File: src/rtl/chip8_pkg.sv
// Shared CHIP-8 definitions: memory-port request types, screen geometry and
// the sprite-draw state encoding.
package chip8_pkg;

  localparam logic MEM_TYPE_VRAM = 1'b0;
  localparam logic MEM_TYPE_RAM  = 1'b1;

  localparam int SCREEN_W       = 64;
  localparam int SCREEN_H       = 32;
  localparam int VRAM_ROW_BYTES = 8;

  typedef enum logic [3:0] {
    ST_IDLE,
    ST_RD_SPR,
    ST_WT_SPR,
    ST_RD_L,
    ST_WT_L,
    ST_WR_L,
    ST_WT_WL,
    ST_RD_R,
    ST_WT_R,
    ST_WR_R,
    ST_WT_WR,
    ST_NEXT,
    ST_DONE
  } draw_state_e;

endpackage

File: src/rtl/chip8_sprite_shifter.sv
// Splits one sprite byte across two VRAM bytes for a pixel offset sh (0..7).
// Purely combinational so it can be reused by the hires draw path.
module chip8_sprite_shifter (
  input  logic [7:0] s_i,
  input  logic [2:0] sh_i,
  output logic [7:0] l_o,
  output logic [7:0] r_o,
  output logic       r_present_o
);

  logic [15:0] wide;

  // Upper byte is S>>sh, lower byte holds the bits shifted out to the right.
  assign wide        = {s_i, 8'h00} >> sh_i;
  assign l_o         = wide[15:8];
  assign r_o         = wide[7:0];
  assign r_present_o = |sh_i;

endmodule

File: src/rtl/chip8_sprite_draw.sv
// DXYN sprite-draw engine: reads sprite rows from RAM, XORs them into VRAM
// through a single-outstanding valid/ready + rvalid port, and reports collision.
module chip8_sprite_draw
  import chip8_pkg::*;
#(
  parameter bit CLIP     = 1'b1,
  parameter int MAX_ROWS = 15
) (
  input  logic        clk_in,
  input  logic        rst_n_in,
  input  logic        start_in,
  input  logic [7:0]  x_in,
  input  logic [7:0]  y_in,
  input  logic [3:0]  n_in,
  input  logic [11:0] i_in,
  output logic        busy_out,
  output logic        done_out,
  output logic        vf_out,
  output logic [15:0] mem_addr_out,
  output logic        mem_we_out,
  output logic        mem_valid_out,
  output logic [7:0]  mem_data_out,
  output logic        mem_type_out,
  input  logic        mem_ready_in,
  input  logic        mem_rvalid_in,
  input  logic [7:0]  mem_rdata_in
);

  localparam logic [3:0] MAX_N = 4'(MAX_ROWS);

  draw_state_e state_q;
  logic [5:0]  xo_q;
  logic [4:0]  yo_q;
  logic [3:0]  n_q;
  logic [11:0] i_q;
  logic [3:0]  r_q;
  logic [7:0]  s_q;
  logic        coll_q;
  logic        busy_q, done_q, vf_q;
  logic        valid_q, we_q, type_q;
  logic [15:0] addr_q;
  logic [7:0]  data_q;

  logic [2:0]  col, sh;
  logic [4:0]  row_cur;
  logic [4:0]  r_nx;
  logic [5:0]  nx_sum;
  logic        row_last;
  logic [11:0] spr_addr_nx;
  logic [3:0]  n_eff;
  logic [7:0]  l_part, r_part;
  logic        r_present, right_ok;
  logic        unused_bits;

  assign col         = xo_q[5:3];
  assign sh          = xo_q[2:0];
  assign row_cur     = yo_q + {1'b0, r_q};
  assign r_nx        = {1'b0, r_q} + 5'd1;
  assign nx_sum      = {1'b0, yo_q} + {1'b0, r_nx};
  // Draw ends after the last row, or earlier when the next row falls off the bottom.
  assign row_last    = (r_nx == {1'b0, n_q}) || (CLIP && (nx_sum > 6'd31));
  assign spr_addr_nx = i_q + {8'h00, r_nx[3:0]};
  assign n_eff       = (n_in > MAX_N) ? MAX_N : n_in;
  assign right_ok    = r_present && (!CLIP || (col != 3'd7));
  assign unused_bits = ^{x_in[7:6], y_in[7:5]};

  chip8_sprite_shifter u_shifter (
    .s_i         (s_q),
    .sh_i        (sh),
    .l_o         (l_part),
    .r_o         (r_part),
    .r_present_o (r_present)
  );

  always_ff @(posedge clk_in or negedge rst_n_in) begin
    if (!rst_n_in) begin
      state_q <= ST_IDLE;
      xo_q    <= '0;
      yo_q    <= '0;
      n_q     <= '0;
      i_q     <= '0;
      r_q     <= '0;
      s_q     <= '0;
      coll_q  <= 1'b0;
      busy_q  <= 1'b0;
      done_q  <= 1'b0;
      vf_q    <= 1'b0;
      valid_q <= 1'b0;
      we_q    <= 1'b0;
      type_q  <= 1'b0;
      addr_q  <= '0;
      data_q  <= '0;
    end else begin
      case (state_q)
        ST_IDLE: begin
          if (start_in) begin
            xo_q   <= x_in[5:0];
            yo_q   <= y_in[4:0];
            n_q    <= n_eff;
            i_q    <= i_in;
            r_q    <= '0;
            coll_q <= 1'b0;
            vf_q   <= 1'b0;
            if (n_eff == 4'd0) begin
              done_q  <= 1'b1;
              state_q <= ST_DONE;
            end else begin
              busy_q  <= 1'b1;
              valid_q <= 1'b1;
              we_q    <= 1'b0;
              type_q  <= MEM_TYPE_RAM;
              addr_q  <= {4'h0, i_in};
              data_q  <= '0;
              state_q <= ST_RD_SPR;
            end
          end
        end
        ST_RD_SPR, ST_RD_L, ST_WR_L, ST_RD_R, ST_WR_R: begin
          // Each request state is followed in the enum by its wait state.
          if (mem_ready_in) begin
            valid_q <= 1'b0;
            state_q <= draw_state_e'(state_q + 4'd1);
          end
        end
        ST_WT_SPR: begin
          if (mem_rvalid_in) begin
            s_q     <= mem_rdata_in;
            valid_q <= 1'b1;
            we_q    <= 1'b0;
            type_q  <= MEM_TYPE_VRAM;
            addr_q  <= {8'h00, row_cur, col};
            data_q  <= '0;
            state_q <= ST_RD_L;
          end
        end
        ST_WT_L: begin
          if (mem_rvalid_in) begin
            coll_q  <= coll_q | (|(mem_rdata_in & l_part));
            valid_q <= 1'b1;
            we_q    <= 1'b1;
            data_q  <= mem_rdata_in ^ l_part;
            state_q <= ST_WR_L;
          end
        end
        ST_WT_WL: begin
          if (mem_rvalid_in) begin
            if (right_ok) begin
              valid_q <= 1'b1;
              we_q    <= 1'b0;
              addr_q  <= {8'h00, row_cur, col + 3'd1};
              data_q  <= '0;
              state_q <= ST_RD_R;
            end else begin
              state_q <= ST_NEXT;
            end
          end
        end
        ST_WT_R: begin
          if (mem_rvalid_in) begin
            coll_q  <= coll_q | (|(mem_rdata_in & r_part));
            valid_q <= 1'b1;
            we_q    <= 1'b1;
            data_q  <= mem_rdata_in ^ r_part;
            state_q <= ST_WR_R;
          end
        end
        ST_WT_WR: begin
          if (mem_rvalid_in) state_q <= ST_NEXT;
        end
        ST_NEXT: begin
          if (row_last) begin
            busy_q  <= 1'b0;
            done_q  <= 1'b1;
            vf_q    <= coll_q;
            state_q <= ST_DONE;
          end else begin
            r_q     <= r_nx[3:0];
            valid_q <= 1'b1;
            we_q    <= 1'b0;
            type_q  <= MEM_TYPE_RAM;
            addr_q  <= {4'h0, spr_addr_nx};
            data_q  <= '0;
            state_q <= ST_RD_SPR;
          end
        end
        ST_DONE: begin
          done_q  <= 1'b0;
          state_q <= ST_IDLE;
        end
        default: state_q <= ST_IDLE;
      endcase
    end
  end

  assign busy_out      = busy_q;
  assign done_out      = done_q;
  assign vf_out        = vf_q;
  assign mem_addr_out  = addr_q;
  assign mem_we_out    = we_q;
  assign mem_valid_out = valid_q;
  assign mem_data_out  = data_q;
  assign mem_type_out  = type_q;

endmodule

File: config.mk
export PLATFORM = asap7
export DESIGN_NAME = chip8_sprite_draw
export DESIGN_NICKNAME = d
export VERILOG_FILES = /design/src/rtl/chip8_pkg.sv /design/src/rtl/chip8_sprite_shifter.sv /design/src/rtl/chip8_sprite_draw.sv
export SDC_FILE = /design/constraint.sdc
export NUM_CORES = 1
export LEC_CHECK = 0
export BUFFER_PORTS_ARGS = -buffer_cell BUFx2_ASAP7_75t_R
export CORE_ASPECT_RATIO = 0.7
export CORE_MARGIN = 1
export CORE_UTILIZATION = 45
export CORNER = TC
export DETAILED_ROUTE_END_ITERATION = 8
export HOLD_SLACK_MARGIN = 10.0
export PLACE_DENSITY_LB_ADDON = 0.12
export RECOVER_POWER = 25
export SETUP_SLACK_MARGIN = 2.0
export SLEW_MARGIN = 10
export SYNTH_ARGS = -nofsm -noshare
export SYNTH_HDL_FRONTEND = slang
export SYNTH_HIERARCHICAL = 1
export SYNTH_MINIMUM_KEEP_SIZE = 0
export SYNTH_SLANG_ARGS = --single-unit
File: constraint.sdc
# times in ps, capacitances in fF
create_clock -name clk_in -period 380 [get_ports clk_in]
set_input_delay 76 -clock clk_in [delete_from_list [all_inputs] [get_ports clk_in]]
set_output_delay 76 -clock clk_in [all_outputs]
set_load 5 [all_outputs]
== Word-level counts from Yosys, hierarchy flattened ==
Index checks and enable logic that the tools add are counted.
Word-level totals
  flip-flop bits (word level): 74
  logic and storage cells: 147
Cells by class
  order comparisons: 1
  mux-type cells: 58
  bitwise operators: 6
  shift operators: 1
  reductions and logical operators: 31
  equal/unequal tests: 28
  $add $sub $neg: 6
Operators by type and width (count)
  16-bit two-way mux: 6
  8-bit two-way mux: 8
  16-bit one-hot mux with 4 select lines: 1
  4-bit two-way mux: 12
  8-bit one-hot mux with 6 select lines: 1
  4-bit one-hot mux with 8 select lines: 1
  2-bit inequality test, second input constant: 12
  1-bit two-way mux: 21
  4-bit == test, second input constant: 5
  8-bit AND: 2
  4-bit by 3-bit == test with 1-bit output, second input constant: 4
  8-bit AND reduction: 2
  8-bit OR reduction: 2
  16-bit by 3-bit >> shifter with 16-bit output: 1
  8-bit bitwise XOR: 2
  7-bit AND reduction: 2
  12-bit by 4-bit adder with 12-bit output: 1
  4-bit AND reduction: 3
  1-bit one-hot mux with 5 select lines: 2
  5-bit nonzero test: 2
  1-bit one-hot mux with 3 select lines: 3
  9-bit AND reduction: 1
  3-bit nonzero test: 3
  4-bit by 2-bit == test with 1-bit output, second input constant: 2
  other kinds (25): 32

== Logic depth before layout (Yosys ltp) ==
Gate-level depths: netlist (run 1).
  depth after elaboration: 6
  gate-level depth with buffers: 12
  mapped depth without buffers: 11

== By module ==
Netlist (run 1), hierarchy kept.
By module, submodules not included
  chip8_sprite_draw: cells an instance 465, seq. area each 26.536 µm², area each 64.633 µm², instances 1
  chip8_sprite_shifter: cells an instance 57, seq. area each 0.000 µm², area each 5.540 µm², instances 1

== Least setup slack after synthesis (run 1) ==
OpenSTA, ideal clock, no wires.
  kind: reg2reg
  from: register r_q[0]
  to: register addr_q[11], in the netlist mem_addr_out[11]
  arrival time: 394.6 ps
  data required time: 353.4 ps
  setup time: 26.6 ps
  period minus slack after synthesis: 421.2 ps
  cell stages (with the launch flop): 12
  slack: -41.2 ps
  path through: DFFASRHQNx1 -> BUFx3 -> XNOR2x2 -> INVx1 -> FAx1 -> FAx1 -> INVx1 -> MAJx2 -> OR5x1 -> XOR2x2 -> AOI221x1 -> AOI21x1
On the way
  cells in the longest elaborated chain, start to end: 6
RTL lines
  start, declared: RTL line chip8_sprite_draw.sv:36  | logic [3:0] r_q;
  start signal, assigned: RTL line chip8_sprite_draw.sv:177  | r_q <= r_nx[3:0];
  4-bit by 1-bit adder with 5-bit output (*): RTL line chip8_sprite_draw.sv:58  | assign r_nx = {1'b0, r_q} + 5'd1;
  5-bit by 5-bit adder with 6-bit output: RTL line chip8_sprite_draw.sv:59  | assign nx_sum = {1'b0, yo_q} + {1'b0, r_nx};
  6-bit by 5-bit > comparator with 1-bit output: RTL line chip8_sprite_draw.sv:61  | assign row_last = (r_nx == {1'b0, n_q}) || (CLIP && (nx_sum > 6'd31));
  1-bit logical OR: RTL line chip8_sprite_draw.sv:61
  2-bit inequality test (no line)
  7-bit AND reduction (no line)
  end signal, assigned: RTL line chip8_sprite_draw.sv:112  | addr_q <= {4'h0, i_in};
  end signal, assigned: RTL line chip8_sprite_draw.sv:131  | addr_q <= {8'h00, row_cur, col};
  end signal, assigned: RTL line chip8_sprite_draw.sv:150  | addr_q <= {8'h00, row_cur, col + 3'd1};
  end, declared: RTL line chip8_sprite_draw.sv:41  | logic [15:0] addr_q;
Every way passes the cells marked *; elsewhere a longest branch is shown, timed or not. The select of a mux whose other input is x is not followed.
A chain may end at the register's enable or synchronous reset.

== Worst setup path after layout (run 1) ==
  from: register r_q[1]
  to: register addr_q[6], in the netlist mem_addr_out[6]
On the way
  cells in the longest elaborated chain, start to end: 6
RTL lines (RTL line)
  4-bit by 1-bit adder with 5-bit output: chip8_sprite_draw.sv:58
  5-bit by 5-bit adder with 6-bit output: chip8_sprite_draw.sv:59
  6-bit by 5-bit > comparator with 1-bit output: chip8_sprite_draw.sv:61
  1-bit logical OR: chip8_sprite_draw.sv:61
  2-bit inequality test (no line)
  7-bit AND reduction (no line)
Several ways; a longest one is shown, not always the timed one. The select of a mux whose other input is x is not followed.

==> impl_metrics.sql, run 1 <==
INSERT INTO impl_metrics (metric_group, metric, value, unit) VALUES
('run_status', 'run_status', 'finished, violations left', ''),
('run_status', 'violations', 'setup timing', ''),
('logic_synthesis', 'synth_cells', '522', ''),
('finish', 'final_common_cell', 'AO21x1', ''),
('finish', 'layout_area_overhead', '21.6', '%'),
('pwr', 'irDropWorstVdd', '0.00591', 'V'),
('job', 'max_cap_viol_count', '0', ''),
('sta', 'rsz0062_at_grt', 'true', ''),
('finish', 'sequential_cell_area', '26.5', 'sq um'),
('pwr', 'power.internal', '1.06', 'mW'),
('finish', 'antenna-diode-count', '0', ''),
('logic_synthesis', 'yosys.area.top_type_share', '37.8', '%'),
('finish', 'layout.core_utilization', '56.0', '%'),
('sta', 'fin_ws', '-3.31', 'ps'),
('finish', 'finish.net_count', '743', ''),
('critical_path', 'crit-reg2reg-launch', 'r_q[1]$_DFFE_PN0P_', ''),
('critical_path', 'regToRegSetupSlack', '-3', 'ps'),
('floorplanning', 'start_util', '46.1', '%'),
('logic_synthesis', 'synth_largest_area_cell', 'DFFASRHQNx1', ''),
('placed_design', 'detailedPlace.worstSlack', '-11.1', 'ps'),
('grt', 'maximum_number_of_pins_on_one_net_before_global_route_repair', '46', ''),
('cts', 'cts_num_sinks', '70', ''),
('finish', 'multi_input_area', '38.5', 'sq um'),
('finish', 'layout_common_cells', 'AO21x1, DFFASRHQNx1, TIEHIx1', ''),
('critical_path', 'r2r_end', 'mem_addr_out[6]$_DFFE_PN0P_', ''),
('sta', 'final-setup-viol-count', '7', ''),
('detailed_routing', 'vias_per_cell', '6.94', ''),
('logic_synthesis', 'synth_warnings', '33', ''),
('critical_path', 'endpoint_class_of_the_critical_path', 'register', ''),
('grt', 'grt_pass1_wl', '2.43', 'mm'),
('logic_synthesis', 'synth_compound_area_share', '27.4', '%'),
('critical_path', 'critical_path_start_type', 'register', ''),
('logic_synthesis', 'postSynth.topFlopCell', 'DFFASRHQNx1', ''),
('logic_synthesis', 'synth-adder-area-share', '2.10', '%'),
('cts', 'numCtsBuffers', '9', ''),
('detailed_routing', 'finalWirelength', '1.54', 'mm'),
('detailed_routing', 'detail_route.first_pass.iterations', '4', ''),
('logic_synthesis', 'synthTopCellsByArea', 'DFFASRHQNx1, AO21x1, NOR2x1, XOR2x2, INVx1', ''),
('detailed_routing', 'remaining_drc_errors', '0', ''),
('placed_design', 'place_hpwl', '1.19', 'mm'),
('sta', 'fmax', '2.61', 'GHz'),
('sta', 'max_slew.worst_pin.slew', '224', 'ps'),
('placed_design', 'port_buffers', '65', ''),
('pwr', 'power.share.switching', '41.9', '%'),
('cts', 'clock_edge_transition_at_the_registers_on_the_reported_setup_and_hold_paths', '23', 'ps'),
('placed_design', 'placed_cell_area', '81.5', 'sq um'),
('logic_synthesis', 'synth_seq_area_share', '37.8', '%'),
('sta', 'clock_skew', '4.27', 'ps'),
('cts', 'cts_tree', 'done', ''),
('floorplanning', 'die_width', '16.9', 'um'),
('sta', 'final_period_minus_worst_setup_slack', '383', 'ps'),
('critical_path', 'worstPathMaxFanout', '8', ''),
('pwr', 'power.combinational.fraction', '65.9', '%'),
('finish', 'drive_above_1_share', '36.5', '%'),
('sta', 'holdWs', '24.9', 'ps'),
('pwr', 'p_per_area', '21300', 'nW/um^2'),
('floorplanning', 'floorplan.die_area', '211', 'sq um'),
('sta', 'final-hold-violation-count', '0', ''),
('worst_hold_path', 'worst_hold_path_type', 'in2async', ''),
('grt', 'via_count_of_the_first_global_routing_pass', '4878', ''),
('logic_synthesis', 'main_combinational_cell_family_by_area_after_synthesis', 'compound AO/OA/AOI/OAI gates', ''),
('pwr', 'seq_pwr_share', '25.3', '%'),
('pwr', 'p_clk_share', '8.8', '%'),
('detailed_routing', 'route.vias.total', '5378', ''),
('critical_path', 'timing_worst_setup_path_type', 'reg2reg', ''),
('critical_path', 'worst_r2r_path_depth', '11', ''),
('logic_synthesis', 'synth_cell_type_count', '43', ''),
('placed_design', 'place_inst', '746', ''),
('pwr', 'power.static_leakage', '61.5', 'nW'),
('detailed_routing', 'drt-wirelength-per-cell', '1.99', 'um'),
('logic_synthesis', 'syn_area', '70.2', 'sq um');
[cells in the mapped netlist, drive strengths merged, types with 8 or more instances]
| library cell | instances |
|---|---|
| AND2 | 28 |
| OR3 | 11 |
| XOR2 | 19 |
| AOI21 | 9 |
| OAI21 | 8 |
| OA21 | 25 |
| AO21 | 81 |
| AO22 | 13 |
| INV | 66 |
| NOR2 | 39 |
| OR4 | 9 |
| DFFASRHQN | 70 |
| OA211 | 9 |
| BUF | 31 |
| AND3 | 20 |
| NAND2 | 18 |
| AO221 | 10 |
[worst max-delay path by stage]
stage | startpoint | end | slack [ps] | depth (start not counted)
global route | r_q[0]$_DFFE_PN0P_ | mem_addr_out[11]$_DFFE_PN0P_ | -15 | 10
global placement | r_q[1]$_DFFE_PN0P_ | mem_addr_out[11]$_DFFE_PN0P_ | -8 | 10
CTS | r_q[0]$_DFFE_PN0P_ | mem_addr_out[11]$_DFFE_PN0P_ | -9 | 10
floorplan | r_q[0]$_DFFE_PN0P_ | mem_addr_out[11]$_DFFE_PN0P_ | -16 | 11
detailed placement | r_q[1]$_DFFE_PN0P_ | mem_addr_out[11]$_DFFE_PN0P_ | -11 | 10
finish | r_q[1]$_DFFE_PN0P_ | mem_addr_out[6]$_DFFE_PN0P_ | -3 | 11
[logic make-up after synthesis]
kind of cell	after synthesis
buffers and inverters	97
adder cells (fa/ha/maj)	9
other	3
XOR/XNOR	26
AND/OR/NAND/NOR	141
AO/OA/AOI/OAI	176
flip-flops	70
[routing by layer]
metal  up-vias  global-route usage, %  routed length (um)
M7           -                      0                   0
M6           0                      0                   0
M5           0                   2.23                  48
M4          48                   3.55                 172
M3         330                   15.7                 658
M2        2944                   23.3                 660
M1        2056                      -                   -
[state kept, by name, summed over array words and instances, names as in the netlist, 4 cells and up]
name and flops:
i_q 12, mem_addr_out 12, mem_data_out 8, s_q 8, xo_q 6, yo_q 5, n_q 4, r_q 4
state_q 4
[worst max-delay path, cell delays in order (launching register included)]
cell	delay, ps
DFFASRHQNx1	78
BUFx6f	30
BUFx6f	17
OA21x2	20
AO221x1	29
NOR2x1	15
MAJx2	31
AO221x2	39
AO211x2	39
BUFx6f	30
NAND2x2	12
OA21x2	23
[per-stage QoR]
| step | total power [mW] | TNS, ps |
|---|---|---|
| floorplan | 1.41 | -25.4 |
| global placement | 1.59 | -23.3 |
| detailed placement | 1.60 | -34.4 |
| CTS | 1.78 | -31.6 |
| global route | 1.89 | -143 |
| finish | 1.82 | -15.5 |
[layout make-up]
type                       instances  area share [%]
multi-input combinational        353            45.2
tie                               75            3.84
sequential                        70            31.1
tap                               76            2.60
clock inverter                     4           0.376
timing repair buffer             119            11.7
inverter                          66            3.47
clock buffer                      12            1.76
[power by group through the flow]
stage / Sequential (mW) / Combinational (mW) / Clock [mW]
4_1_cts: 0.458 / 1.16 / 0.162
2_1_floorplan: 0.456 / 0.950 / 0
5_1_grt: 0.469 / 1.25 / 0.169
6_report: 0.461 / 1.20 / 0.159
3_3_place_gp: 0.463 / 1.13 / 0
3_5_place_dp: 0.464 / 1.14 / 0
[timing repair]
action / 4_1_cts / 5_1_grt
resized for setup: 1 / 18
cloned: 1 / 1
pin swaps: 5 / 9
endpoints found under the setup margin: 23 / 28
setup buffers: 6 / 5
(Power assumes the default switching activity.)
==> run 2: changes to the inputs <==
CTS_BUF_LIST = BUFx2_ASAP7_75t_R BUFx4_ASAP7_75t_R BUFx8_ASAP7_75t_R   (was unset)
==> run 2 against run 1 <==
- the run still ends with setup timing unresolved
- clock power shrank 13%
- flip-flop and latch count is the same
- combinational power is essentially flat
- clock-buffer cell count shrank 2
- non-clock buffer count is the same
- setup slack lost 0.90 ps
- cell count is the same
- critical path type unchanged
- largest cell class unchanged
==> impl_metrics.sql, run 2 (synthesis results as in run 1) <==
INSERT INTO impl_metrics (metric_group, metric, value, unit) VALUES
('sta', 'rsz0062_at_grt', 'true', ''),
('floorplanning', 'start_util', '46.1', '%'),
('sta', 'fmax', '2.60', 'GHz'),
('grt', 'grt_util_all_layers', '9.06', '%'),
('critical_path', 'crit_chain', 'BUFx6f, BUFx6f, OA21x2, AO221x1, NOR2x1, MAJx2, AO221x2, AO211x2, BUFx6f, NAND2x1, OA21x2', ''),
('placed_design', 'place_congestion', '0.587', ''),
('finish', 'finish.net_count', '743', ''),
('worst_hold_path', 'worst_hold_path_type', 'in2async', ''),
('cts', 'cts-root-buf', 'BUFx4', ''),
('detailed_routing', 'drt_first_iter_violations', '147', ''),
('pwr', 'p_clk_share', '7.8', '%'),
('finish', 'final_common_cell', 'AO21x1', ''),
('finish', 'layout_common_cells', 'AO21x1, DFFASRHQNx1, TIEHIx1', ''),
('critical_path', 'critPathBufInv', '3', ''),
('floorplanning', 'die_width', '16.9', 'um'),
('detailed_routing', 'detail_route.first_pass.iterations', '4', ''),
('cts', 'cts_num_sinks', '70', ''),
('critical_path', 'timing_worst_setup_path_type', 'reg2reg', ''),
('pwr', 'power.static_leakage', '61.0', 'nW'),
('placed_design', 'detailedPlace.worstSlack', '-11.1', 'ps'),
('pwr', 'irDropWorstVdd', '0.00583', 'V'),
('run_status', 'run_status', 'finished, violations left', ''),
('finish', 'instances_no_fill', '775', ''),
('cts', 'cts.htree.levels', '3', ''),
('critical_path', 'crit-reg2reg-launch', 'r_q[1]$_DFFE_PN0P_', ''),
('floorplanning', 'row_count', '38', ''),
('sta', 'holdWs', '23.5', 'ps'),
('cts', 'cts_tree', 'done', ''),
('cts', 'cts-root-to-sink-buffers', '2', ''),
('sta', 'final-setup-viol-count', '8', ''),
('sta', 'clock_skew', '4.26', 'ps'),
('placed_design', 'place_hpwl', '1.19', 'mm'),
('pwr', 'power', '1.80', 'mW'),
('finish', 'layout.filler_cells', '846', ''),
('grt', 'total_overflow_reported_by_the_global_router', '0', ''),
('sta', 'fin_crit_sh', '101', '%'),
('cts', 'worst_skew_pair.late_latency', '64', 'ps'),
('critical_path', 'endpoint_class_of_the_critical_path', 'register', ''),
('grt', 'grt_pass1_wl', '2.43', 'mm'),
('pwr', 'power.share.switching', '42.3', '%'),
('sta', 'final_period_minus_worst_setup_slack', '384', 'ps'),
('floorplanning', 'die-height', '12.4', 'um'),
('pwr', 'power.internal', '1.04', 'mW'),
('finish', 'drive_above_1_share', '36.2', '%'),
('cts', 'ctsHoldBuffers', '0', ''),
('pwr', 'p_per_area', '21100', 'nW/um^2'),
('critical_path', 'timing.critical_path.required', '428', 'ps'),
('critical_path', 'worstSetupStartpoint', 'r_q[1]$_DFFE_PN0P_', ''),
('placed_design', 'placed_cell_area', '81.5', 'sq um'),
('sta', 'final-hold-violation-count', '0', ''),
('detailed_routing', 'route.antenna.remaining_nets', '0', ''),
('detailed_routing', 'finalWirelength', '1.54', 'mm'),
('placed_design', 'port_buffers', '65', ''),
('critical_path', 'critical-path-max-stage-delay', '79', 'ps'),
('finish', 'layout_area_overhead', '21.1', '%'),
('sta', 'max_slew.worst_pin.slew', '221', 'ps'),
('detailed_routing', 'route.vias.total', '5388', ''),
('cts', 'numCtsBuffers', '9', ''),
('finish', 'antenna-diode-count', '0', ''),
('grt', 'maximum_number_of_pins_on_one_net_before_global_route_repair', '46', ''),
('placed_design', 'place_inst', '746', ''),
('detailed_routing', 'drt-wirelength-per-cell', '1.99', 'um'),
('floorplanning', 'core-area', '152', 'sq um'),
('critical_path', 'cp_top_family', 'compound AO/OA/AOI/OAI gates', ''),
('critical_path', 'worst-endpoint-arrival', '432', 'ps'),
('pwr', 'p_sw', '0.759', 'mW'),
('critical_path', 'worstPathMaxFanout', '8', ''),
('pwr', 'seq_pwr_share', '25.6', '%'),
('sta', 'max-slew-margin-rel', '31.1', '%'),
('sta', 'fin_ws', '-4.21', 'ps'),
('pwr', 'power.combinational.fraction', '66.6', '%'),
('detailed_routing', 'remaining_drc_errors', '0', ''),
('floorplanning', 'floorplan.die_area', '211', 'sq um'),
('grt', 'via_count_of_the_first_global_routing_pass', '4888', ''),
('floorplanning', 'ios', '75', ''),
('finish', 'final_cell_area', '85.0', 'sq um'),
('critical_path', 'worst_path_most_repeated_cell', 'BUFx6f', ''),
('critical_path', 'critical_path_start_type', 'register', ''),
('sta', 'finalMaxSlewViolations', '0', ''),
('finish', 'multi_input_area', '38.4', 'sq um'),
('detailed_routing', 'vias_per_cell', '6.95', ''),
('run_status', 'violations', 'setup timing', ''),
('cts', 'clock_edge_transition_at_the_registers_on_the_reported_setup_and_hold_paths', '24', 'ps'),
('critical_path', 'crit_path_top_delay_cell', 'DFFASRHQNx1', ''),
('job', 'max_cap_viol_count', '0', ''),
('finish', 'sequential_cell_area', '26.5', 'sq um');
-- run 2: final cells by class --
cell class,instances,area share (%)
Tie cell,75,3.86
Clock inverter,6,0.515
Multi-Input combinational cell,353,45.2
Sequential cell,70,31.2
Inverter,66,3.48
Timing Repair Buffer,119,11.8
Tap cell,76,2.61
Clock buffer,10,1.29
-- run 2: power groups by stage --
stage / sequential (mW) / combinational [mW] / clock (mW)
final: 0.460 / 1.20 / 0.139
after CTS: 0.458 / 1.16 / 0.141
after global routing: 0.468 / 1.25 / 0.148
after global placement: 0.463 / 1.13 / 0
after detailed placement: 0.464 / 1.14 / 0
after floorplan: 0.456 / 0.950 / 0
-- run 2: path summary, 6_finish.rpt --
check                           cells past startpoint  slack, ps                     endpoint
worst min-delay path                                1         24  mem_addr_out[7]$_DFFE_PN0P_
worst min register to register                      1         58  mem_addr_out[8]$_DFFE_PN0P_
min in group clk_in                                 2         29          yo_q[2]$_DFFE_PN0P_
worst max-delay path                               11         -4  mem_addr_out[7]$_DFFE_PN0P_
worst max register to register                     11         -4  mem_addr_out[7]$_DFFE_PN0P_
max in group asynchronous                           2        196           vf_out$_DFFE_PN0P_
-- run 2: metrics by stage --
step | util [%] | setup TNS, ps
6_report | 55.8 | -17.0
5_1_grt | 55.8 | -140
4_1_cts | 54.9 | -31.6
3_5_place_dp | 53.5 | -34.4
3_3_place_gp | 53.5 | -23.3
2_1_floorplan | - | -25.4
-- run 2: per-layer routing --
| metal | global-route usage, % | wire (um) | part of all wire [%] | up-vias |
|---|---|---|---|---|
| M1 | - | - | - | 2056 |
| M2 | 23.1 | 659 | 43 | 2924 |
| M3 | 15.8 | 658 | 43 | 361 |
| M4 | 3.55 | 174 | 11 | 47 |
| M5 | 2.23 | 48 | 3.1 | 0 |
| M6 | 0 | 0 | 0 | 0 |
| M7 | 0 | 0 | 0 | - |
-- run 2: timing repair --
action	in CTS	in global routing
resized for setup	1	17
cloned	1	1
setup buffers	6	5
pin swaps	5	10
endpoints found under the setup margin	23	28
